The PDK used here is IHP SG13G2 with a modified .lib file: the timing, capacitance and power values were changed, while the .lef, .gds and wire RC files are unchanged. All results below are for the modified .lib, and differ from what the original PDK gives.

<file path="config.mk">
export PLATFORM = ihp-sg13g2
export DESIGN_NAME = branch_predictor
export DESIGN_NICKNAME = d
export VERILOG_FILES = /design/src/rtl/branch_predictor.sv
export SDC_FILE = /design/constraint.sdc
export NUM_CORES = 1
export LEC_CHECK = 0
export BUFFER_PORTS_ARGS = -buffer_cell sg13g2_buf_1
export CAP_MARGIN = 25
export CORE_MARGIN = 17
export CORE_UTILIZATION = 50
export DETAILED_ROUTE_END_ITERATION = 7
export LIB_FILES = /design/modified/sg13g2_stdcell_typ_1p20V_25C.lib
export PLACE_DENSITY = 0.71
export RECOVER_POWER = 50
export REMOVE_ABC_BUFFERS = 1
export SYNTH_ARGS = -nofsm -noshare
export SYNTH_HDL_FRONTEND = slang
export SYNTH_SLANG_ARGS = --single-unit
</file>
<file path="constraint.sdc">
create_clock -name clk -period 11.2 [get_ports clk]
set_input_delay 2.24 -clock clk [delete_from_list [all_inputs] [get_ports clk]]
set_output_delay 2.24 -clock clk [all_outputs]
set_load 0.03 [all_outputs]
</file>
<file path="src/rtl/branch_predictor.sv">
// branch_predictor
//   Direct-mapped branch target buffer with 2-bit saturating direction
//   counters. Fetch looks up PCF combinationally and supplies the predicted
//   next PC. Execute compares the resolved outcome against the prediction
//   that was piped down with the instruction, raises a redirect on a
//   mispredict, and updates the table on the clock edge.
//
// Ports
//   clk, rst        rising-edge clock, synchronous active-high reset
//   PCF             fetch PC
//   PredTakenF      fetch prediction: taken
//   PredTargetF     predicted next PC (BTB target or PCF+4)
//   ValidE          execute slot holds a real instruction
//   BranchE/JumpE/JalrE  control-type flags of the execute instruction
//   PCE             execute PC
//   PCSrcE          resolved next-PC select, nonzero = taken
//   ActualTargetE   resolved taken target
//   PredTakenE/PredTargetE  prediction carried from F to E
//   MispredictE     redirect required this cycle
//   RedirectPCE     correct next PC on a mispredict
//   BranchCount     saturating count of resolved control instructions
//   MissCount       saturating count of mispredicts
`timescale 1ns/1ps

module branch_predictor #(
    parameter int unsigned IDX_BITS = 4,
    parameter int unsigned CNT_W    = 16
) (
    input  logic             clk,
    input  logic             rst,
    input  logic [31:0]      PCF,
    output logic             PredTakenF,
    output logic [31:0]      PredTargetF,
    input  logic             ValidE,
    input  logic             BranchE,
    input  logic             JumpE,
    input  logic             JalrE,
    input  logic [31:0]      PCE,
    input  logic [1:0]       PCSrcE,
    input  logic [31:0]      ActualTargetE,
    input  logic             PredTakenE,
    input  logic [31:0]      PredTargetE,
    output logic             MispredictE,
    output logic [31:0]      RedirectPCE,
    output logic [CNT_W-1:0] BranchCount,
    output logic [CNT_W-1:0] MissCount
);

    localparam int unsigned ENTRIES = 1 << IDX_BITS;
    localparam int unsigned TAG_W   = 30 - IDX_BITS;

    logic [ENTRIES-1:0]      valid_q;
    logic [ENTRIES-1:0][1:0] cnt_q;
    logic [TAG_W-1:0]        tag_q    [ENTRIES];
    logic [31:0]             target_q [ENTRIES];

    logic [IDX_BITS-1:0] idx_f;
    logic [TAG_W-1:0]    tag_f;
    logic                hit_f;
    logic [IDX_BITS-1:0] idx_e;
    logic [TAG_W-1:0]    tag_e;
    logic                hit_e;
    logic                ctl_e;
    logic                taken_e;

    // Fetch lookup: reads the registered table only, so a write on the same
    // edge is not visible until the following cycle.
    always_comb begin
        idx_f       = PCF[IDX_BITS+1:2];
        tag_f       = PCF[31:IDX_BITS+2];
        hit_f       = valid_q[idx_f] && (tag_q[idx_f] == tag_f);
        PredTakenF  = hit_f && cnt_q[idx_f][1];
        PredTargetF = PredTakenF ? target_q[idx_f] : (PCF + 32'd4);
    end

    // Execute resolution
    always_comb begin
        idx_e   = PCE[IDX_BITS+1:2];
        tag_e   = PCE[31:IDX_BITS+2];
        hit_e   = valid_q[idx_e] && (tag_q[idx_e] == tag_e);
        ctl_e   = ValidE && (BranchE || JumpE || JalrE);
        taken_e = (PCSrcE != 2'b00);

        MispredictE = 1'b0;
        if (ValidE) begin
            if (ctl_e) begin
                MispredictE = (taken_e != PredTakenE) ||
                              (taken_e && PredTakenE && (ActualTargetE != PredTargetE));
            end else begin
                // A non-control instruction predicted taken hit a stale entry.
                MispredictE = PredTakenE;
            end
        end

        // Non-control instructions always fall through.
        RedirectPCE = (ctl_e && taken_e) ? ActualTargetE : (PCE + 32'd4);
    end

    // Table and counter update
    always_ff @(posedge clk) begin
        if (rst) begin
            valid_q     <= '0;
            cnt_q       <= '0;
            BranchCount <= '0;
            MissCount   <= '0;
        end else begin
            if (ctl_e) begin
                if (hit_e) begin
                    if (taken_e) begin
                        if (cnt_q[idx_e] != 2'b11) cnt_q[idx_e] <= cnt_q[idx_e] + 2'd1;
                        target_q[idx_e] <= ActualTargetE;
                    end else begin
                        if (cnt_q[idx_e] != 2'b00) cnt_q[idx_e] <= cnt_q[idx_e] - 2'd1;
                    end
                end else if (taken_e) begin
                    // Allocate as weakly taken.
                    valid_q[idx_e]  <= 1'b1;
                    tag_q[idx_e]    <= tag_e;
                    target_q[idx_e] <= ActualTargetE;
                    cnt_q[idx_e]    <= 2'b10;
                end
            end else if (ValidE && PredTakenE && hit_e) begin
                valid_q[idx_e] <= 1'b0;
            end

            if (ctl_e && (BranchCount != '1)) BranchCount <= BranchCount + 1'b1;
            if (MispredictE && (MissCount != '1)) MissCount <= MissCount + 1'b1;
        end
    end

endmodule

</file>
<file path="ihp-sg13g2_excerpts/config.mk">
# From ihp-sg13g2/config.mk (excerpt)
# A value set with ?= is a default, which the design's own settings replace.
export DONT_USE_CELLS += \
sg13g2_lgcp_1 \
sg13g2_sighold \
sg13g2_slgcp_1 \
sg13g2_dfrbp_2
export MIN_ROUTING_LAYER    ?= Metal2
export MAX_ROUTING_LAYER    ?= Metal5
</file>
<file path="ihp-sg13g2_excerpts/tech.lef">
# From ihp-sg13g2/lef/sg13g2_tech.lef (excerpt)
LAYER Metal2
  TYPE ROUTING ;
  DIRECTION VERTICAL ;
  PITCH 0.48 ;
  WIDTH 0.20 ;
END Metal2
LAYER Metal3
  TYPE ROUTING ;
  DIRECTION HORIZONTAL ;
  PITCH 0.42 ;
  WIDTH 0.20 ;
END Metal3
LAYER Metal4
  TYPE ROUTING ;
  DIRECTION VERTICAL ;
  PITCH 0.48 ;
  WIDTH 0.20 ;
END Metal4
LAYER Metal5
  TYPE ROUTING ;
  DIRECTION HORIZONTAL ;
  PITCH 0.42 ;
  WIDTH 0.20 ;
END Metal5
# From ihp-sg13g2/lef/sg13g2_stdcell.lef (excerpt)
SITE CoreSite
  CLASS CORE ;
  SIZE 0.48 BY 3.78 ;
END CoreSite
</file>
<file path="ihp-sg13g2_excerpts/setRC.tcl">
# From ihp-sg13g2/setRC.tcl (excerpt)
# kohm/um and pF/um, for estimates until the routed wires are extracted.
set_layer_rc -layer Metal2 -resistance 2.53519E-03 -capacitance 1.69121E-04
set_layer_rc -layer Metal3 -resistance 1.54329E-03 -capacitance 1.82832E-04
set_layer_rc -layer Metal4 -resistance 6.31424E-04 -capacitance 1.66454E-04
set_layer_rc -layer Metal5 -resistance 6.84051E-04 -capacitance 8.57431E-05
set_wire_rc -signal -resistance 2.07259E-03 -capacitance 1.73072E-04
set_wire_rc -clock -resistance 2.48603E-03 -capacitance 1.44812E-04
</file>
<file path="ihp-sg13g2_excerpts/modified/cells.lib">
/* modified .lib: these are not the original PDK's values */
/* An excerpt, not the whole library; the values are the modified ones that the flow read. It holds,
   for a selection of cell families, the type with the most total area after synthesis (run 1). It
   also covers part of the worst setup path after synthesis (run 1). Some of that path's arcs have
   their delay table, with only the index points near the path's slews and loads. Where several
   tables fit an arc's edges, the slowest sets its delay; tables that set no delay on this path are
   left out. Further tables are examples, with their first few index points only. Everything else is
   left out. */
/* /design/modified/sg13g2_stdcell_typ_1p20V_25C.lib (modified) */
library (sg13g2_stdcell_typ_1p20V_25C) {
  delay_model : table_lookup;
  capacitive_load_unit (1,pf);
  leakage_power_unit : "1pW";
  time_unit : "1ns";
  voltage_unit : "1V";
  nom_voltage : 1.2;
  power_lut_template (POWER_7x7ds1) {
    variable_1 : input_transition_time;
    variable_2 : total_output_net_capacitance;
  }
  lu_table_template (TIMING_DELAY_7x7ds1) {
    variable_1 : input_net_transition;
    variable_2 : total_output_net_capacitance;
  }
  power_lut_template (passive_POWER_7x1ds1) {
    variable_1 : input_transition_time;
  }
  cell (sg13g2_a21oi_1) {
    area : 9.072;
    cell_leakage_power : 119.056;
    pin (Y) {
      direction : "output";
      function : "!((A1*A2)+B1)";
      timing () {
        related_pin : "A1";
        timing_sense : negative_unate;
        timing_type : combinational;
        cell_rise (TIMING_DELAY_7x7ds1) {
          index_1 ("0.0186, 0.0966, 0.174");
          index_2 ("0.001, 0.0234");
          values ( \
            "0.0572304, 0.218018", \
            "0.0886303, 0.257618", \
            "0.105819, 0.290911" \
          );
        }
      }
    }
    pin (A1) {
      direction : "input";
      capacitance : 0.00325503;
    }
    pin (A2) {
      direction : "input";
      capacitance : 0.00329345;
    }
    pin (B1) {
      direction : "input";
      capacitance : 0.00310855;
    }
  }
  cell (sg13g2_and2_1) {
    area : 9.072;
    cell_leakage_power : 192.654;
    pin (X) {
      direction : "output";
      function : "(A*B)";
    }
    pin (A) {
      direction : "input";
      capacitance : 0.00266969;
    }
    pin (B) {
      direction : "input";
      capacitance : 0.00266293;
    }
  }
  cell (sg13g2_and4_1) {
    area : 14.5152;
    pin (X) {
      direction : "output";
      function : "(A*B*C*D)";
      timing () {
        related_pin : "D";
        timing_sense : positive_unate;
        timing_type : combinational;
        cell_rise (TIMING_DELAY_7x7ds1) {
          index_1 ("0.0186, 0.0966");
          index_2 ("0.001, 0.0234");
          values ( \
            "0.19414, 0.309296", \
            "0.23299, 0.348679" \
          );
        }
      }
    }
    pin (A) {
      direction : "input";
      capacitance : 0.00248826;
    }
    pin (B) {
      direction : "input";
      capacitance : 0.00262058;
    }
    pin (C) {
      direction : "input";
      capacitance : 0.00261575;
    }
    pin (D) {
      direction : "input";
      capacitance : 0.00262411;
    }
  }
  cell (sg13g2_buf_1) {
    area : 7.2576;
    cell_leakage_power : 218.428;
    pin (X) {
      direction : "output";
      function : "A";
      internal_power () {
        related_pin : "A";
        rise_power (POWER_7x7ds1) {
          index_1 ("0.0186, 0.0966, 0.174");
          index_2 ("0.001, 0.0234, 0.039");
          values ( \
            "0.0068573, 0.0073493, 0.00733667", \
            "0.00653166, 0.00693493, 0.00702709", \
            "0.00657725, 0.00687308, 0.00688343" \
          );
        }
      }
    }
    pin (A) {
      direction : "input";
      capacitance : 0.00210495;
    }
  }
  cell (sg13g2_buf_16) {
    area : 45.36;
    pin (X) {
      direction : "output";
      function : "A";
      timing () {
        related_pin : "A";
        timing_sense : positive_unate;
        timing_type : combinational;
        cell_rise (TIMING_DELAY_7x7ds1) {
          index_1 ("0.0186, 0.0966");
          index_2 ("0.001, 0.3744");
          values ( \
            "0.0794768, 0.184518", \
            "0.132926, 0.239662" \
          );
        }
      }
    }
    pin (A) {
      direction : "input";
      capacitance : 0.0158564;
    }
  }
  cell (sg13g2_dfrbpq_1) {
    area : 48.9888;
    cell_leakage_power : 653.46;
    pin (Q) {
      direction : "output";
      function : "IQ";
      timing () {
        related_pin : "CLK";
        timing_sense : non_unate;
        timing_type : rising_edge;
        cell_rise (TIMING_DELAY_7x7ds1) {
          index_1 ("0.0186, 0.0966, 0.174");
          index_2 ("0.001, 0.0234");
          values ( \
            "0.264167, 0.37443", \
            "0.327662, 0.438896", \
            "0.371043, 0.482073" \
          );
        }
      }
    }
    pin (CLK) {
      direction : "input";
      capacitance : 0.00268659;
      internal_power () {
        rise_power (passive_POWER_7x1ds1) {
          index_1 ("0.0186, 0.0966");
          values ( \
            "0.00983165, 0.00948784" \
          );
        }
      }
    }
    pin (D) {
      direction : "input";
      capacitance : 0.00137703;
    }
    pin (RESET_B) {
      direction : "input";
      capacitance : 0.00493406;
    }
    ff (IQ,IQN) {
      clear : "RESET_B'";
      clocked_on : "CLK";
      next_state : "D";
    }
  }
  cell (sg13g2_inv_1) {
    area : 5.4432;
    cell_leakage_power : 105.845;
    pin (Y) {
      direction : "output";
      function : "!(A)";
      timing () {
        related_pin : "A";
        timing_sense : negative_unate;
        timing_type : combinational;
        cell_rise (TIMING_DELAY_7x7ds1) {
          index_1 ("0.0186, 0.0966");
          index_2 ("0.001, 0.0234, 0.039");
          values ( \
            "0.0345487, 0.142627, 0.21527", \
            "0.0669201, 0.213997, 0.289535" \
          );
        }
      }
    }
    pin (A) {
      direction : "input";
      capacitance : 0.00321154;
    }
  }
  cell (sg13g2_mux2_1) {
    area : 18.144;
    cell_leakage_power : 406.459;
    pin (X) {
      direction : "output";
      function : "(!S*A0)+(S*A1)";
      timing () {
        related_pin : "A0";
        timing_sense : positive_unate;
        timing_type : combinational;
        cell_rise (TIMING_DELAY_7x7ds1) {
          index_1 ("0.0186, 0.0966");
          index_2 ("0.001, 0.0234");
          values ( \
            "0.113533, 0.215019", \
            "0.164568, 0.266532" \
          );
        }
      }
      internal_power () {
        related_pin : "S";
        rise_power (POWER_7x7ds1) {
          index_1 ("0.0186, 0.0966");
          index_2 ("0.001, 0.0234");
          values ( \
            "0.00889523, 0.00926822", \
            "0.00880572, 0.0091598" \
          );
        }
      }
    }
    pin (A0) {
      direction : "input";
      capacitance : 0.00322544;
    }
    pin (A1) {
      direction : "input";
      capacitance : 0.00334615;
    }
    pin (S) {
      direction : "input";
      capacitance : 0.00585836;
    }
  }
  cell (sg13g2_nand2_1) {
    area : 7.2576;
    cell_leakage_power : 85.3079;
    pin (Y) {
      direction : "output";
      function : "!(A*B)";
    }
    pin (A) {
      direction : "input";
      capacitance : 0.00256848;
    }
    pin (B) {
      direction : "input";
      capacitance : 0.00265053;
    }
  }
  cell (sg13g2_nand3_1) {
    area : 9.072;
    pin (Y) {
      direction : "output";
      function : "!(A*B*C)";
      timing () {
        related_pin : "C";
        timing_sense : negative_unate;
        timing_type : combinational;
        cell_fall (TIMING_DELAY_7x7ds1) {
          index_1 ("0.0186, 0.0966, 0.174, 0.3294, 0.6408");
          index_2 ("0.001, 0.0234");
          values ( \
            "0.0902987, 0.304171", \
            "0.130971, 0.353546", \
            "0.157825, 0.395289", \
            "0.194733, 0.466778", \
            "0.242892, 0.585185" \
          );
        }
      }
    }
    pin (A) {
      direction : "input";
      capacitance : 0.002563;
    }
    pin (B) {
      direction : "input";
      capacitance : 0.00267845;
    }
    pin (C) {
      direction : "input";
      capacitance : 0.00265146;
    }
  }
  cell (sg13g2_nor2_1) {
    area : 7.2576;
    cell_leakage_power : 95.362;
    pin (Y) {
      direction : "output";
      function : "!(A+B)";
    }
    pin (A) {
      direction : "input";
      capacitance : 0.00346638;
    }
    pin (B) {
      direction : "input";
      capacitance : 0.00332773;
    }
  }
  cell (sg13g2_nor4_2) {
    area : 21.7728;
    pin (Y) {
      direction : "output";
      function : "!(A+B+C+D)";
      timing () {
        related_pin : "B";
        timing_sense : negative_unate;
        timing_type : combinational;
        cell_rise (TIMING_DELAY_7x7ds1) {
          index_1 ("0.0186, 0.0966");
          index_2 ("0.001, 0.0468");
          values ( \
            "0.140451, 0.503196", \
            "0.173939, 0.538439" \
          );
        }
      }
    }
    pin (A) {
      direction : "input";
      capacitance : 0.00656512;
    }
    pin (B) {
      direction : "input";
      capacitance : 0.00651756;
    }
    pin (C) {
      direction : "input";
      capacitance : 0.00646615;
    }
    pin (D) {
      direction : "input";
      capacitance : 0.00630873;
    }
  }
  cell (sg13g2_o21ai_1) {
    area : 9.072;
    cell_leakage_power : 200.091;
    pin (Y) {
      direction : "output";
      function : "!((A1+A2)*B1)";
      timing () {
        related_pin : "A2";
        timing_sense : negative_unate;
        timing_type : combinational;
        cell_rise (TIMING_DELAY_7x7ds1) {
          index_1 ("0.0186, 0.0966");
          index_2 ("0.0234, 0.039");
          values ( \
            "0.238, 0.35611", \
            "0.277191, 0.395688" \
          );
        }
      }
    }
    pin (A1) {
      direction : "input";
      capacitance : 0.00310183;
    }
    pin (A2) {
      direction : "input";
      capacitance : 0.00307335;
    }
    pin (B1) {
      direction : "input";
      capacitance : 0.00295286;
    }
  }
  cell (sg13g2_or2_1) {
    area : 9.072;
    cell_leakage_power : 193.024;
    pin (X) {
      direction : "output";
      function : "(A+B)";
      timing () {
        related_pin : "B";
        timing_sense : positive_unate;
        timing_type : combinational;
        cell_fall (TIMING_DELAY_7x7ds1) {
          index_1 ("0.0186, 0.0966, 0.174, 0.3294");
          index_2 ("0.001, 0.0234");
          values ( \
            "0.10408, 0.182462", \
            "0.142752, 0.222181", \
            "0.17018, 0.251443", \
            "0.210192, 0.295107" \
          );
        }
      }
    }
    pin (A) {
      direction : "input";
      capacitance : 0.00281437;
    }
    pin (B) {
      direction : "input";
      capacitance : 0.00261872;
    }
  }
  cell (sg13g2_tiehi) {
    area : 7.2576;
    cell_leakage_power : 98.1317;
    pin (L_HI) {
      direction : "output";
      function : "1";
    }
  }
  cell (sg13g2_xnor2_1) {
    area : 14.5152;
    cell_leakage_power : 348.633;
    pin (Y) {
      direction : "output";
      function : "!(A^B)";
    }
    pin (A) {
      direction : "input";
      capacitance : 0.00640884;
    }
    pin (B) {
      direction : "input";
      capacitance : 0.00580067;
    }
  }
  cell (sg13g2_xor2_1) {
    area : 14.5152;
    pin (X) {
      direction : "output";
      function : "(A^B)";
      timing () {
        related_pin : "B";
        timing_sense : positive_unate;
        timing_type : combinational;
        when : "!A";
        cell_fall (TIMING_DELAY_7x7ds1) {
          index_1 ("0.0186, 0.0966");
          index_2 ("0.001, 0.0234, 0.039");
          values ( \
            "0.11416, 0.200045, 0.249664", \
            "0.158171, 0.246093, 0.296137" \
          );
        }
      }
    }
    pin (A) {
      direction : "input";
      capacitance : 0.00654961;
    }
    pin (B) {
      direction : "input";
      capacitance : 0.0058546;
    }
  }
}
</file>
(results with the modified .lib)
Cells and area after synthesis (run 1), for the excerpt's cell types
{"cell_type": "dfrbpq_1", "count": 1008, "total_area_um2": 49380.7}
{"cell_type": "mux2_1", "count": 890, "total_area_um2": 16148.2}
{"cell_type": "buf_1", "count": 319, "total_area_um2": 2315.2}
{"cell_type": "nand2_1", "count": 293, "total_area_um2": 2126.5}
{"cell_type": "o21ai_1", "count": 230, "total_area_um2": 2086.6}
{"cell_type": "xnor2_1", "count": 122, "total_area_um2": 1770.9}
{"cell_type": "nor2_1", "count": 124, "total_area_um2": 899.9}
{"cell_type": "xor2_1", "count": 41, "total_area_um2": 595.1}
{"cell_type": "a21oi_1", "count": 62, "total_area_um2": 562.5}
{"cell_type": "nand3_1", "count": 50, "total_area_um2": 453.6}
{"cell_type": "or2_1", "count": 24, "total_area_um2": 217.7}
{"cell_type": "and2_1", "count": 16, "total_area_um2": 145.2}
{"cell_type": "and4_1", "count": 10, "total_area_um2": 145.2}
{"cell_type": "inv_1", "count": 26, "total_area_um2": 141.5}
{"cell_type": "buf_16", "count": 2, "total_area_um2": 90.7}
{"cell_type": "nor4_2", "count": 2, "total_area_um2": 43.5}
{"cell_type": "tiehi", "count": 1, "total_area_um2": 7.3}
{"cell_type": "types not in the excerpt (20)", "count": 766, "total_area_um2": 19667.8}
{"cell_type": "all cells", "count": 3986, "total_area_um2": 96797.9}

Slew, load and delay along the worst setup path after synthesis (run 1)
OpenSTA, ideal clock, no wires.
{"block": "synth_path_start", "path_kind": "in2out", "input_arrival_ns": 2.2400}
{"cell_type": "buf_8", "arc": "A to X", "edge_in_out": "rise to rise", "input_slew_ns": 0.0000, "fanout": 2, "load_cap_pF": 0.0197, "arc_delay_ns": 0.0769}
{"cell_type": "buf_16", "arc": "A to X", "edge_in_out": "rise to rise", "input_slew_ns": 0.0320, "fanout": 8, "load_cap_pF": 0.0815, "arc_delay_ns": 0.1114}
{"cell_type": "buf_16", "arc": "A to X", "edge_in_out": "rise to rise", "input_slew_ns": 0.0491, "fanout": 10, "load_cap_pF": 0.0893, "arc_delay_ns": 0.1254}
{"cell_type": "and4_1", "arc": "A to X", "edge_in_out": "rise to rise", "input_slew_ns": 0.0527, "fanout": 2, "load_cap_pF": 0.0085, "arc_delay_ns": 0.2152}
{"cell_type": "and4_1", "arc": "D to X", "edge_in_out": "rise to rise", "input_slew_ns": 0.0836, "fanout": 1, "load_cap_pF": 0.0081, "arc_delay_ns": 0.2632}
{"cell_type": "buf_8", "arc": "A to X", "edge_in_out": "rise to rise", "input_slew_ns": 0.0816, "fanout": 4, "load_cap_pF": 0.0140, "arc_delay_ns": 0.1300}
{"cell_type": "and4_1", "arc": "D to X", "edge_in_out": "rise to rise", "input_slew_ns": 0.0335, "fanout": 1, "load_cap_pF": 0.0081, "arc_delay_ns": 0.2381}
{"cell_type": "buf_8", "arc": "A to X", "edge_in_out": "rise to rise", "input_slew_ns": 0.0836, "fanout": 3, "load_cap_pF": 0.0113, "arc_delay_ns": 0.1299}
{"cell_type": "nand3_1", "arc": "C to Y", "edge_in_out": "rise to fall", "input_slew_ns": 0.0319, "fanout": 2, "load_cap_pF": 0.0083, "arc_delay_ns": 0.1678}
{"cell_type": "or2_1", "arc": "B to X", "edge_in_out": "fall to fall", "input_slew_ns": 0.1538, "fanout": 1, "load_cap_pF": 0.0033, "arc_delay_ns": 0.1713}
{"cell_type": "buf_4", "arc": "A to X", "edge_in_out": "fall to fall", "input_slew_ns": 0.0393, "fanout": 4, "load_cap_pF": 0.0221, "arc_delay_ns": 0.1236}
{"cell_type": "nor4_2", "arc": "B to Y", "edge_in_out": "fall to rise", "input_slew_ns": 0.0460, "fanout": 6, "load_cap_pF": 0.0195, "arc_delay_ns": 0.2991}
{"cell_type": "nand3_1", "arc": "C to Y", "edge_in_out": "rise to fall", "input_slew_ns": 0.3176, "fanout": 2, "load_cap_pF": 0.0083, "arc_delay_ns": 0.2802}
{"cell_type": "or2_1", "arc": "B to X", "edge_in_out": "fall to fall", "input_slew_ns": 0.1869, "fanout": 1, "load_cap_pF": 0.0058, "arc_delay_ns": 0.1908}
{"cell_type": "xor2_1", "arc": "B to X", "edge_in_out": "fall to fall", "input_slew_ns": 0.0491, "fanout": 1, "load_cap_pF": 0.0029, "arc_delay_ns": 0.1387}
{"cell_type": "o21ai_1", "arc": "A2 to Y", "edge_in_out": "fall to rise", "input_slew_ns": 0.0626, "fanout": 1, "load_cap_pF": 0.0300, "arc_delay_ns": 0.3102}
{"block": "synth_capture", "t_arrival_ns": 5.2116, "required_time_ns": 8.9600, "setup_slack_ns": 3.7484}

(results with the modified .lib)
==> results of run 1 <==
## power by group through the flow
stage	registers [mW]	clock network (mW)	logic [mW]
4_1_cts	5.24	3.87	1.07
2_1_floorplan	5.18	0	0.733
3_3_place_gp	5.27	0	1.04
3_5_place_dp	5.28	0	1.06
6_report	5.24	3.88	1.08
5_1_grt	5.28	4.01	1.16
## how the worst max path moves through the flow
stage          depth (start not counted)  startpoint         endpoint  slack, ps
5_1_grt                               15      PCF[3]   PredTargetF[4]        570
3_3_place_gp                          13      PCF[2]  PredTargetF[31]        910
3_5_place_dp                          13      PCF[2]  PredTargetF[27]        870
6_report                              14      PCF[2]  PredTargetF[17]        790
2_1_floorplan                          7     BranchE    tag_q[15][11]        620
4_1_cts                               13      PCF[2]  PredTargetF[31]        840
## final cells by class
class	instances	area share, %
Inverter	28	0.139
Multi-Input combinational cell	2458	37.5
Sequential cell	1008	43.9
Timing Repair Buffer	738	4.79
Tie cell	1008	6.50
Clock buffer	177	7.13
Antenna cell	1	0.00484
## cells by family (layout without fill, tap and decap cells)
group                  count (synthesis)  in the layout  share of synthesized area [%]
multiplexers                        1284           1284                           32.2
other                                  1           1009                        0.00750
flip-flops                          1008           1008                           51.0
AND/OR/NAND/NOR                      698            698                           6.00
AO/OA/AOI/OAI                        313            313                           3.01
buffers and inverters                519            943                           5.33
XOR/XNOR                             163            163                           2.44
## cells in the final DEF, fill, tap and decap left out, types with 12 or more instances in the layout
| cell type | n |
|---|---|
| sg13g2_dfrbpq_1 | 1008 |
| sg13g2_tiehi | 1008 |
| sg13g2_mux2_1 | 890 |
| sg13g2_buf_1 | 725 |
| sg13g2_mux4_1 | 394 |
| sg13g2_nand2_1 | 293 |
| sg13g2_o21ai_1 | 230 |
| sg13g2_buf_16 | 177 |
| sg13g2_nor2_1 | 124 |
| sg13g2_xnor2_1 | 122 |
| sg13g2_a21oi_1 | 62 |
| sg13g2_nand3_1 | 50 |
| sg13g2_nor3_1 | 45 |
| sg13g2_nor2b_1 | 44 |
| sg13g2_xor2_1 | 41 |
| sg13g2_nand4_1 | 33 |
| sg13g2_nand2b_1 | 29 |
| sg13g2_inv_1 | 26 |
| sg13g2_or2_1 | 24 |
| sg13g2_and2_1 | 16 |
| sg13g2_buf_2 | 12 |
## worst max-delay path, cell delays in order
cell	delay, ps
sg13g2_buf_1	380
sg13g2_buf_1	360
sg13g2_buf_1	470
sg13g2_buf_1	590
sg13g2_mux4_1	520
sg13g2_mux4_1	370
sg13g2_xnor2_1	290
sg13g2_nand4_1	260
sg13g2_nor3_1	170
sg13g2_nand3_1	1190
sg13g2_buf_1	650
sg13g2_and2_1	230
sg13g2_a21oi_1	160
sg13g2_buf_1	290
## state kept, by name, indices dropped and copies added, names as in the netlist
name	count
valid_q	16
MissCount	16
BranchCount	16
tag_q	416
target_q	512
cnt_q	32
## metal layers
metal | vias to the layer above | track usage [%]
Metal5 | - | 0.0935
Metal4 | 22 | 0.621
Metal3 | 858 | 21.2
Metal2 | 16900 | 28.9
Metal1 | 17500 | -
==> results_tabular.tex, run 1 <==
\begin{tabular}{lr}
\hline
Metric & Value \\
\hline
\multicolumn{2}{l}{\textbf{Outcome}} \\
Outcome & finished, violations left \\
Violations in the final reports & fanout limit \\
\multicolumn{2}{l}{\textbf{GRT}} \\
Global-route wire length before repair & between 300,000 and 400,000 um \\
Initial antenna violation count & 2 \\
All-layer global routing usage & about 13\% \\
Grt total ovfl & 0 \\
Pin count of the biggest net entering global routing & 17 \\
Number of global-route vias before repair & approximately 36,000 \\
\multicolumn{2}{l}{\textbf{Synthesis}} \\
Combined area of all synthesized cells & $\sim$0.097 sq mm \\
Number of distinct library cells after synthesis & 37 \\
Dominant cells by area after synthesis & sg13g2\_dfrbpq\_1 (51\%), sg13g2\_mux2\_1 (17\%), sg13g2\_mux4\_1 (16\%), sg13g2\_buf\_1 (2.4\%), sg13g2\_nand2\_1 (2.2\%) \\
Most numerous cell types in the synthesized netlist & sg13g2\_dfrbpq\_1 (1,008), sg13g2\_mux2\_1 (890), sg13g2\_mux4\_1 (394), sg13g2\_buf\_1 (319), sg13g2\_nand2\_1 (293) \\
Yosys warnings & 1 \\
Share of the yosys chip area belonging to registers & roughly half \\
Dominant synthesized flop cell & sg13g2\_dfrbpq\_1 \\
\#FFs+latches synth & $\sim$1,000 \\
Post-synthesis area per instance & roughly 24 sq um \\
Number of cells produced by synthesis & approximately 4,000 \\
Leading cell type by number of instances after synthesis & sg13g2\_dfrbpq\_1 \\
Area share of the largest cell type after synthesis & about 51\% \\
Cell taking the most area after synthesis & sg13g2\_dfrbpq\_1 \\
\multicolumn{2}{l}{\textbf{Finish}} \\
Final Core Density & between 50\% and 60\% \\
Final design instance area without fill & about 0.11 sq mm \\
Post-layout instance count excluding filler cells & roughly 5,400 \\
Area growth from synthesis to layout & 16.3\% \\
NumNets Final & between 5,000 and 6,000 \\
FF+latch area & between 0.04 and 0.05 sq mm \\
Share of post-route cells with drive strength above 1 & $\sim$3.7\% \\
Total area of multi-input combinational cells & $\sim$0.042 sq mm \\
Fillers & 9,132 \\
\multicolumn{2}{l}{\textbf{Die}} \\
Area of the placeable core & $\sim$0.19 sq mm \\
Well Taps & 0 \\
Std-Cell Rows & about 120 \\
Initial core utilization & about 51\% \\
Area of the die & $\sim$0.22 sq mm \\
Y dimension of the die & 474 um \\
Io pins & around 240 \\
Horizontal die dimension & approximately 470 um \\
\multicolumn{2}{l}{\textbf{Route}} \\
Metal2 layer wirelength in the final routing & 111,000 um \\
Detailed-routing iteration count for the pre-antenna-repair pass & 5 \\
Wirelength per Cell & about 41 um \\
Total wirelength of the detailed-routed design & $\sim$220,000 um \\
Number of remaining DRC errors & 0 \\
Vias per Instance & 6.50 \\
Uppermost metal layer occupied by signal nets & Metal5 \\
Number of nets still failing antenna checks after routing & 0 \\
Metal4 routed wirelength & 7860 um \\
Initial DRC count & 2,103 \\
Vias & 35,200 \\
Routed wire length on Metal3 & between 100,000 and 150,000 um \\
\multicolumn{2}{l}{\textbf{Worst setup path}} \\
Length in cells of the worst reg-to-reg path & 13 \\
Kind of critical path & in -> out \\
Worst Setup End Kind & primary output \\
CP required & $\sim$9000 ps \\
Worst reg2reg path endpoint & tag\_q[9][0] \\
Worst Path Max Fanout & 8 \\
R2r startpoint & tag\_q[3][14] \\
Startpoint type of the worst setup path & primary input \\
Minimum setup slack among reg-to-reg paths & between 5000 and 6000 ps \\
Critical path arrival & $\sim$8000 ps \\
\multicolumn{2}{l}{\textbf{Job}} \\
Max cap viols & 0 \\
\multicolumn{2}{l}{\textbf{CTS}} \\
TritonCTS clock tree & done \\
Clock latency on the worst-skew pair & between 600 and 700 ps \\
Cell at the root of the clock tree & sg13g2\_buf\_16 \\
TritonCTS Buffers & 175 \\
Setup bufs post-CTS & 0 \\
Cts repair resizes & 0 \\
Total of hold buffers inserted after clock tree synthesis & 0 \\
Buffer depth of the longest clock path & 4 \\
Count of clock tree sinks & roughly 1,000 \\
Clock transition at the register clock pins on the worst setup and hold paths after CTS & approximately 40 ps \\
Htree depth & 5 \\
\multicolumn{2}{l}{\textbf{Placement}} \\
Placed cell count & roughly 5,200 \\
Dpl ws & 867 ps \\
Post-placement cell area & approximately 0.10 sq mm \\
Half-perimeter wire length after detailed placement & 174,000 um \\
Gp weighted congestion & approximately 0.52 \\
Port bufs & approximately 230 \\
\multicolumn{2}{l}{\textbf{Min path}} \\
Startpoint of the most critical hold path & tag\_q[3][15] \\
Kind of path behind the tightest hold check & reg -> reg \\
Worst hold endpoint & tag\_q[3][15] \\
Hold path cells & 2 \\
\multicolumn{2}{l}{\textbf{Timing}} \\
Worst slew margin relative to its limit & approximately 43\% \\
RSZ-0062 raised after global routing & no \\
Pins over their fanout limit & 1 \\
Total of endpoints with negative setup slack in the final report & 0 \\
Number of endpoints with negative hold slack in the final report & 0 \\
Worst hold slack after final layout & 502 ps \\
Worst clock skew & between 15 and 20 ps \\
Peak clock frequency supported by timing & 0.0960 GHz \\
Worst Tran Pin Value & 1430 ps \\
Final critical-path share of the clock period & about 93\% \\
Tmin final & between 10,000 and 15,000 ps \\
PnR worst setup slack & roughly 800 ps \\
Setup TNS after final layout & 0 ps \\
Slew Viols, Final & 0 \\
\multicolumn{2}{l}{\textbf{Power and ir drop}} \\
Sequential cell fraction of total power & between 50\% and 60\% \\
Switching power as a share of total power & 18.2\% \\
Fraction of power consumed by combinational cells & 10.6\% \\
Switching power & about 1.9 mW \\
Post-layout total power & a little over 10 mW \\
Leakage power & approximately 9500 nW \\
Internal & approximately 8.3 mW \\
Max VDD drop & 2.50 mV \\
PwrDens & a little over 90 mW/mm\^{}2 \\
Share of power burned in the clock network & between 30\% and 40\% \\
\hline
\end{tabular}
No activity file was read; power rests on OpenSTA's default activity.
==> inputs of run 2 (changes only) <==
--- a/config.mk
+++ b/config.mk
@@ -5,7 +5,7 @@
 export SDC_FILE = /design/constraint.sdc
 export NUM_CORES = 1
 export LEC_CHECK = 0
-export BUFFER_PORTS_ARGS = -buffer_cell sg13g2_buf_1
+export BUFFER_PORTS_ARGS = -buffer_cell sg13g2_buf_2
 export CAP_MARGIN = 25
 export CORE_MARGIN = 17
 export CORE_UTILIZATION = 50
(results with the modified .lib)
==> results_tabular.tex, run 2 (synthesis results as in run 1) <==
\begin{tabular}{lr}
\hline
Metric & Value \\
\hline
\multicolumn{2}{l}{\textbf{CTS}} \\
Htree depth & 5 \\
Cts repair resizes & 0 \\
TritonCTS Buffers & about 180 \\
Clock latency on the worst-skew pair & between 600 and 700 ps \\
Clock transition at the register clock pins on the worst setup and hold paths after CTS & 30 ps \\
TritonCTS clock tree & done \\
Setup bufs post-CTS & 0 \\
Total of hold buffers inserted after clock tree synthesis & 0 \\
Buffer depth of the longest clock path & 4 \\
Cell at the root of the clock tree & sg13g2\_buf\_16 \\
Count of clock tree sinks & between 1,000 and 1,500 \\
\multicolumn{2}{l}{\textbf{Timing}} \\
Worst clock skew & 13.5 ps \\
Slew Viols, Final & 0 \\
Worst Tran Pin Value & $\sim$1100 ps \\
Number of endpoints with negative hold slack in the final report & 0 \\
Setup TNS after final layout & 0 ps \\
Tmin final & just under 10,000 ps \\
RSZ-0062 raised after global routing & no \\
Peak clock frequency supported by timing & between 0.1 and 0.15 GHz \\
Pins over their fanout limit & 1 \\
Worst slew margin relative to its limit & roughly 57\% \\
Final critical-path share of the clock period & about nine tenths \\
Worst hold slack after final layout & slightly above 500 ps \\
Total of endpoints with negative setup slack in the final report & 0 \\
\multicolumn{2}{l}{\textbf{Placement}} \\
Half-perimeter wire length after detailed placement & about 170,000 um \\
Port bufs & 234 \\
Placed cell count & $\sim$5,200 \\
Gp weighted congestion & approximately 0.50 \\
\multicolumn{2}{l}{\textbf{Finish}} \\
NumNets Final & 5,559 \\
Fillers & just over 9,000 \\
Post-layout instance count excluding filler cells & 5,422 \\
Final Core Density & between 50\% and 60\% \\
Area growth from synthesis to layout & 16.6\% \\
Largest register FFs & 512 \\
Register with the most flip-flops & target\_q \\
Diode count & 0 \\
Share of post-route cells with drive strength above 1 & 7.10\% \\
Total area of multi-input combinational cells & $\sim$0.042 sq mm \\
Highest-count cells in the layout ignoring fill and taps & sg13g2\_dfrbpq\_1 (1,008), sg13g2\_tiehi (1,008), sg13g2\_mux2\_1 (890), sg13g2\_buf\_1 (542), sg13g2\_mux4\_1 (394) \\
FF+latch area & a little under 0.05 sq mm \\
Largest registers & target\_q x512, tag\_q x416, cnt\_q x32 \\
\multicolumn{2}{l}{\textbf{Power and ir drop}} \\
Max VDD drop & 1.31 mV \\
Post-layout total power & between 10 and 15 mW \\
Switching power & about 1.8 mW \\
Switching power as a share of total power & 18.1\% \\
Share of power burned in the clock network & $\sim$38\% \\
PwrDens & 90.4 mW/mm\^{}2 \\
Leakage power & around 9400 nW \\
Sequential cell fraction of total power & between 50 and 60\% \\
Internal & 8.35 mW \\
Fraction of power consumed by combinational cells & between 10\% and 20\% \\
\multicolumn{2}{l}{\textbf{Die}} \\
Std-Cell Rows & 115 \\
Io pins & around 240 \\
Area of the die & roughly 0.22 sq mm \\
Initial core utilization & between 50\% and 60\% \\
Well Taps & 0 \\
Horizontal die dimension & about 470 um \\
Y dimension of the die & roughly 470 um \\
Area of the placeable core & roughly 0.19 sq mm \\
\multicolumn{2}{l}{\textbf{Worst setup path}} \\
Length in cells of the worst reg-to-reg path & 13 \\
Cell repeated most along the worst path & sg13g2\_buf\_2 \\
Critical-path cell list & buf\_2 > buf\_1 > buf\_2 > buf\_1 > mux4\_1 > o21ai\_1 > a21oi\_1 > xnor2\_1 > nand2\_1 > nor4\_1 > nand3\_1 > buf\_2 > buf\_1 > a21oi\_1 > buf\_2 \\
Kind of critical path & in -> out \\
Worst Path Max Fanout & 8 \\
Slowest cell on the critical path & sg13g2\_nand3\_1 \\
Worst path max stage delay & between 900 and 1000 ps \\
Crit path max-delay family & buffers and inverters \\
Startpoint type of the worst setup path & primary input \\
Stages on the worst setup path & 15 \\
Critical path arrival & 7660 ps \\
Bufs and invs on worst path & 7 \\
Worst Setup End Kind & primary output \\
CP required & $\sim$9000 ps \\
\multicolumn{2}{l}{\textbf{Route}} \\
Vias per Instance & 6.52 \\
Wirelength per Cell & 41.1 um \\
Metal2 layer wirelength in the final routing & 112,000 um \\
Number of remaining DRC errors & 0 \\
Total wirelength of the detailed-routed design & approximately 220,000 um \\
Number of nets still failing antenna checks after routing & 0 \\
Initial DRC count & approximately 2,200 \\
Routed wire length on Metal3 & between 100,000 and 150,000 um \\
Metal4 routed wirelength & around 7300 um \\
Detailed-routing iteration count for the pre-antenna-repair pass & 5 \\
Vias & approximately 35,000 \\
\multicolumn{2}{l}{\textbf{GRT}} \\
Pin count of the biggest net entering global routing & 17 \\
Initial antenna violation count & 0 \\
Number of global-route vias before repair & between 30,000 and 40,000 \\
Grt total ovfl & 0 \\
All-layer global routing usage & $\sim$12\% \\
Global-route wire length before repair & 314,000 um \\
\multicolumn{2}{l}{\textbf{Min path}} \\
Hold path cells & 2 \\
Kind of path behind the tightest hold check & reg -> reg \\
\multicolumn{2}{l}{\textbf{Job}} \\
Max cap viols & 0 \\
\multicolumn{2}{l}{\textbf{Outcome}} \\
Violations in the final reports & fanout limit \\
Outcome & finished, violations left \\
\hline
\end{tabular}
==> run 2: cell count changes in the layout (fill, tap and decap cells not counted) <==
| cell | before | now |
|---|---|---|
| sg13g2_buf_2 | 12 | 200 |
| sg13g2_buf_1 | 725 | 542 |
| sg13g2_antennanp | 1 | 0 |
| sg13g2_inv_1 | 26 | 27 |
| sg13g2_inv_2 | 2 | 1 |
==> run 2: final cells by class <==
type	count	share of cell area [%]
clock buffers	177	7.11
inverters	28	0.137
multi-input cells	2458	37.4
flip-flops and latches	1008	43.7
tie cells	1008	6.48
repair buffers	743	5.11
==> run 2: power groups by stage <==
stage          Combinational, mW  Clock, mW  Sequential, mW
6_report                    1.10       3.87            5.24
5_1_grt                     1.17       3.99            5.28
4_1_cts                     1.08       3.86            5.24
3_5_place_dp                1.08          0            5.28
3_3_place_gp                1.06          0            5.27
2_1_floorplan              0.733          0            5.18
==> run 2: final timing paths <==
check | startpoint | slack, ps | endpoint
setup / recovery | PCF[2] | 1300 | PredTargetF[27]
hold / removal | BranchCount[4] | 500 | BranchCount[4]
setup reg to reg | tag_q[14][14] | 5740 | tag_q[9][2]
hold reg to reg | BranchCount[4] | 500 | BranchCount[4]
==> run 2: metrics by stage <==
step / worst slack (ps) / instance area [sq um]
detailed placement: 1370 / 105000
CTS: 1370 / 113000
global placement: 1320 / 105000
global route: 940 / 113000
floorplan: 617 / 99100
finish: 1300 / 113000
==> run 2: metal layers <==
layer / share of wire [%] / track usage (%) / up-vias
Metal5: 0.24 / 0.0890 / -
Metal4: 3.3 / 0.479 / 12
Metal3: 46 / 21.1 / 881
Metal2: 50 / 29.0 / 16900
Metal1: - / - / 17500
==> run 2: worst reg2reg max path, delay by kind of cell, from the launching register on <==
kind	cells	stage delay (ps)
and+or+nand+nor	4	1860
buffers and inverters	4	1600
muxes	4	1100
DFF	1	360
xor gates and xnor gates	1	320
==> inputs of run 3 (changes only) <==
--- a/config.mk
+++ b/config.mk
@@ -7,7 +7,6 @@
 export LEC_CHECK = 0
 export BUFFER_PORTS_ARGS = -buffer_cell sg13g2_buf_2
 export CAP_MARGIN = 25
-export CORE_MARGIN = 17
 export CORE_UTILIZATION = 50
 export DETAILED_ROUTE_END_ITERATION = 7
 export LIB_FILES = /design/modified/sg13g2_stdcell_typ_1p20V_25C.lib
(results with the modified .lib)
==> results_tabular.tex, run 3 (synthesis results as in run 1) <==
\begin{tabular}{lr}
\hline
Metric & Value \\
\hline
\multicolumn{2}{l}{\textbf{Placement}} \\
Half-perimeter wire length after detailed placement & between 150,000 and 200,000 um \\
Gp weighted congestion & between 0.5 and 0.6 \\
Port bufs & 234 \\
\multicolumn{2}{l}{\textbf{Finish}} \\
Highest-count cells in the layout ignoring fill and taps & sg13g2\_dfrbpq\_1 (1,008), sg13g2\_tiehi (1,008), sg13g2\_mux2\_1 (890), sg13g2\_buf\_1 (520), sg13g2\_mux4\_1 (394) \\
Total area of multi-input combinational cells & 0.0422 sq mm \\
Diode count & 0 \\
Register with the most flip-flops & target\_q \\
Share of post-route cells with drive strength above 1 & between 7 and 8\% \\
FF+latch area & 0.0494 sq mm \\
Largest registers & target\_q x512, tag\_q x416, cnt\_q x32 \\
Area growth from synthesis to layout & 16.5\% \\
Final Core Density & between 50\% and 60\% \\
Largest register FFs & 512 \\
NumNets Final & roughly 5,500 \\
Fillers & 9,364 \\
\multicolumn{2}{l}{\textbf{Worst setup path}} \\
Crit path max-delay family & buffers and inverters \\
Kind of critical path & in -> out \\
R2r startpoint & tag\_q[10][20] \\
Startpoint type of the worst setup path & primary input \\
Length in cells of the worst reg-to-reg path & 11 \\
Critical path arrival & between 7000 and 8000 ps \\
CP required & around 9000 ps \\
Worst Setup End Kind & primary output \\
Critical-path cell list & buf\_2 > buf\_1 > buf\_1 > mux4\_1 > mux4\_1 > xnor2\_1 > nand4\_1 > nor3\_1 > nand3\_1 > buf\_1 > buf\_1 > a21oi\_1 > buf\_2 \\
Slowest cell on the critical path & sg13g2\_nand3\_1 \\
Worst reg2reg path endpoint & tag\_q[3][14] \\
Worst Path Max Fanout & 8 \\
Minimum setup slack among reg-to-reg paths & approximately 5200 ps \\
Cell repeated most along the worst path & sg13g2\_buf\_1 \\
Bufs and invs on worst path & 6 \\
Worst path max stage delay & 920 ps \\
\multicolumn{2}{l}{\textbf{CTS}} \\
Clock transition at the register clock pins on the worst setup and hold paths after CTS & roughly 40 ps \\
TritonCTS clock tree & done \\
Count of clock tree sinks & approximately 1,000 \\
Cts repair resizes & 0 \\
Clock latency on the worst-skew pair & 610 ps \\
TritonCTS Buffers & 175 \\
Total of hold buffers inserted after clock tree synthesis & 0 \\
Buffer depth of the longest clock path & 4 \\
Htree depth & 5 \\
Cell at the root of the clock tree & sg13g2\_buf\_16 \\
Setup bufs post-CTS & 0 \\
\multicolumn{2}{l}{\textbf{Timing}} \\
Pins over their fanout limit & 1 \\
Peak clock frequency supported by timing & around 0.099 GHz \\
RSZ-0062 raised after global routing & no \\
Number of endpoints with negative hold slack in the final report & 0 \\
Worst Tran Pin Value & $\sim$1500 ps \\
Slew Viols, Final & 0 \\
Final critical-path share of the clock period & about nine tenths \\
Total of endpoints with negative setup slack in the final report & 0 \\
Setup TNS after final layout & 0 ps \\
Tmin final & between 10,000 and 15,000 ps \\
Worst clock skew & approximately 17 ps \\
Worst slew margin relative to its limit & 39.3\% \\
\multicolumn{2}{l}{\textbf{GRT}} \\
Initial antenna violation count & 1 \\
Number of global-route vias before repair & approximately 37,000 \\
Pin count of the biggest net entering global routing & 17 \\
Grt total ovfl & 0 \\
All-layer global routing usage & about an eighth \\
Global-route wire length before repair & around 320,000 um \\
\multicolumn{2}{l}{\textbf{Power and ir drop}} \\
Max VDD drop & roughly 2.1 mV \\
PwrDens & $\sim$90 mW/mm\^{}2 \\
Leakage power & 9630 nW \\
Post-layout total power & $\sim$10 mW \\
\multicolumn{2}{l}{\textbf{Route}} \\
Number of nets still failing antenna checks after routing & 0 \\
Vias per Instance & 6.52 \\
Initial DRC count & roughly 2,300 \\
Number of remaining DRC errors & 0 \\
Wirelength per Cell & between 40 and 50 um \\
Vias & between 30,000 and 40,000 \\
Total wirelength of the detailed-routed design & $\sim$220,000 um \\
Detailed-routing iteration count for the pre-antenna-repair pass & 5 \\
\multicolumn{2}{l}{\textbf{Die}} \\
Area of the placeable core & 0.193 sq mm \\
Horizontal die dimension & about 470 um \\
Io pins & $\sim$240 \\
Well Taps & 0 \\
Area of the die & around 0.23 sq mm \\
Std-Cell Rows & 116 \\
Initial core utilization & between 50 and 60\% \\
Y dimension of the die & between 400 and 500 um \\
\multicolumn{2}{l}{\textbf{Min path}} \\
Startpoint of the most critical hold path & tag\_q[7][4] \\
Kind of path behind the tightest hold check & reg -> reg \\
Hold path cells & 2 \\
Worst hold endpoint & tag\_q[7][4] \\
\multicolumn{2}{l}{\textbf{Outcome}} \\
Violations in the final reports & fanout limit \\
Outcome & finished, violations left \\
\multicolumn{2}{l}{\textbf{Job}} \\
Max cap viols & 0 \\
\hline
\end{tabular}
[run 3: worst max-delay path by stage]
stage / from / to / cells after the start
floorplan: BranchE / tag_q[15][11] / 7
finish: PCF[2] / PredTargetF[27] / 13
global placement: PCF[2] / PredTargetF[22] / 15
global route: PCF[2] / PredTargetF[27] / 16
CTS: PCF[2] / PredTargetF[27] / 16
detailed placement: PCE[2] / tag_q[10][7] / 16
[run 3: where the power goes]
group / internal, mW / total, mW / switching [mW]
clock network: 2.75 / 3.87 / 1.11
registers: 4.98 / 5.24 / 0.266
logic: 0.616 / 1.10 / 0.483
total: 8.35 / 10.2 / 1.86
[run 3: area by class of cell]
cell class	instances	area share [%]
multi-input cells	2458	37.4
tie cells	1008	6.48
clock buffers	177	7.12
inverters	28	0.137
repair buffers	730	5.05
flip-flops and latches	1008	43.8
[run 3: per-stage QoR]
step	setup WS (ps)	instances	hold slack [ps]	area, sq um
after global placement	1290	5232	482	105000
after CTS	1290	5409	505	113000
after detailed placement	1260	5232	489	105000
after global routing	863	5409	535	113000
after floorplan	617	4502	459	99100
final	1090	5409	504	113000
[run 3: worst reg2reg max path, stage by stage (launching register included)]
cell	delay (ps)
sg13g2_dfrbpq_1	360
sg13g2_mux4_1	360
sg13g2_a22oi_1	130
sg13g2_nand2_1	160
sg13g2_xnor2_1	380
sg13g2_nand4_1	370
sg13g2_nor4_2	310
sg13g2_nand4_1	1170
sg13g2_nand2b_1	1150
sg13g2_buf_1	540
sg13g2_buf_1	490
sg13g2_mux2_1	360
[run 3: metal layers]
| layer | vias to the layer above | wire length (um) | GRT usage (%) |
|---|---|---|---|
| Metal5 | - | 1280 | 0.189 |
| Metal4 | 49 | 7670 | 0.454 |
| Metal3 | 897 | 104000 | 21.2 |
| Metal2 | 16900 | 111000 | 28.8 |
| Metal1 | 17500 | - | - |
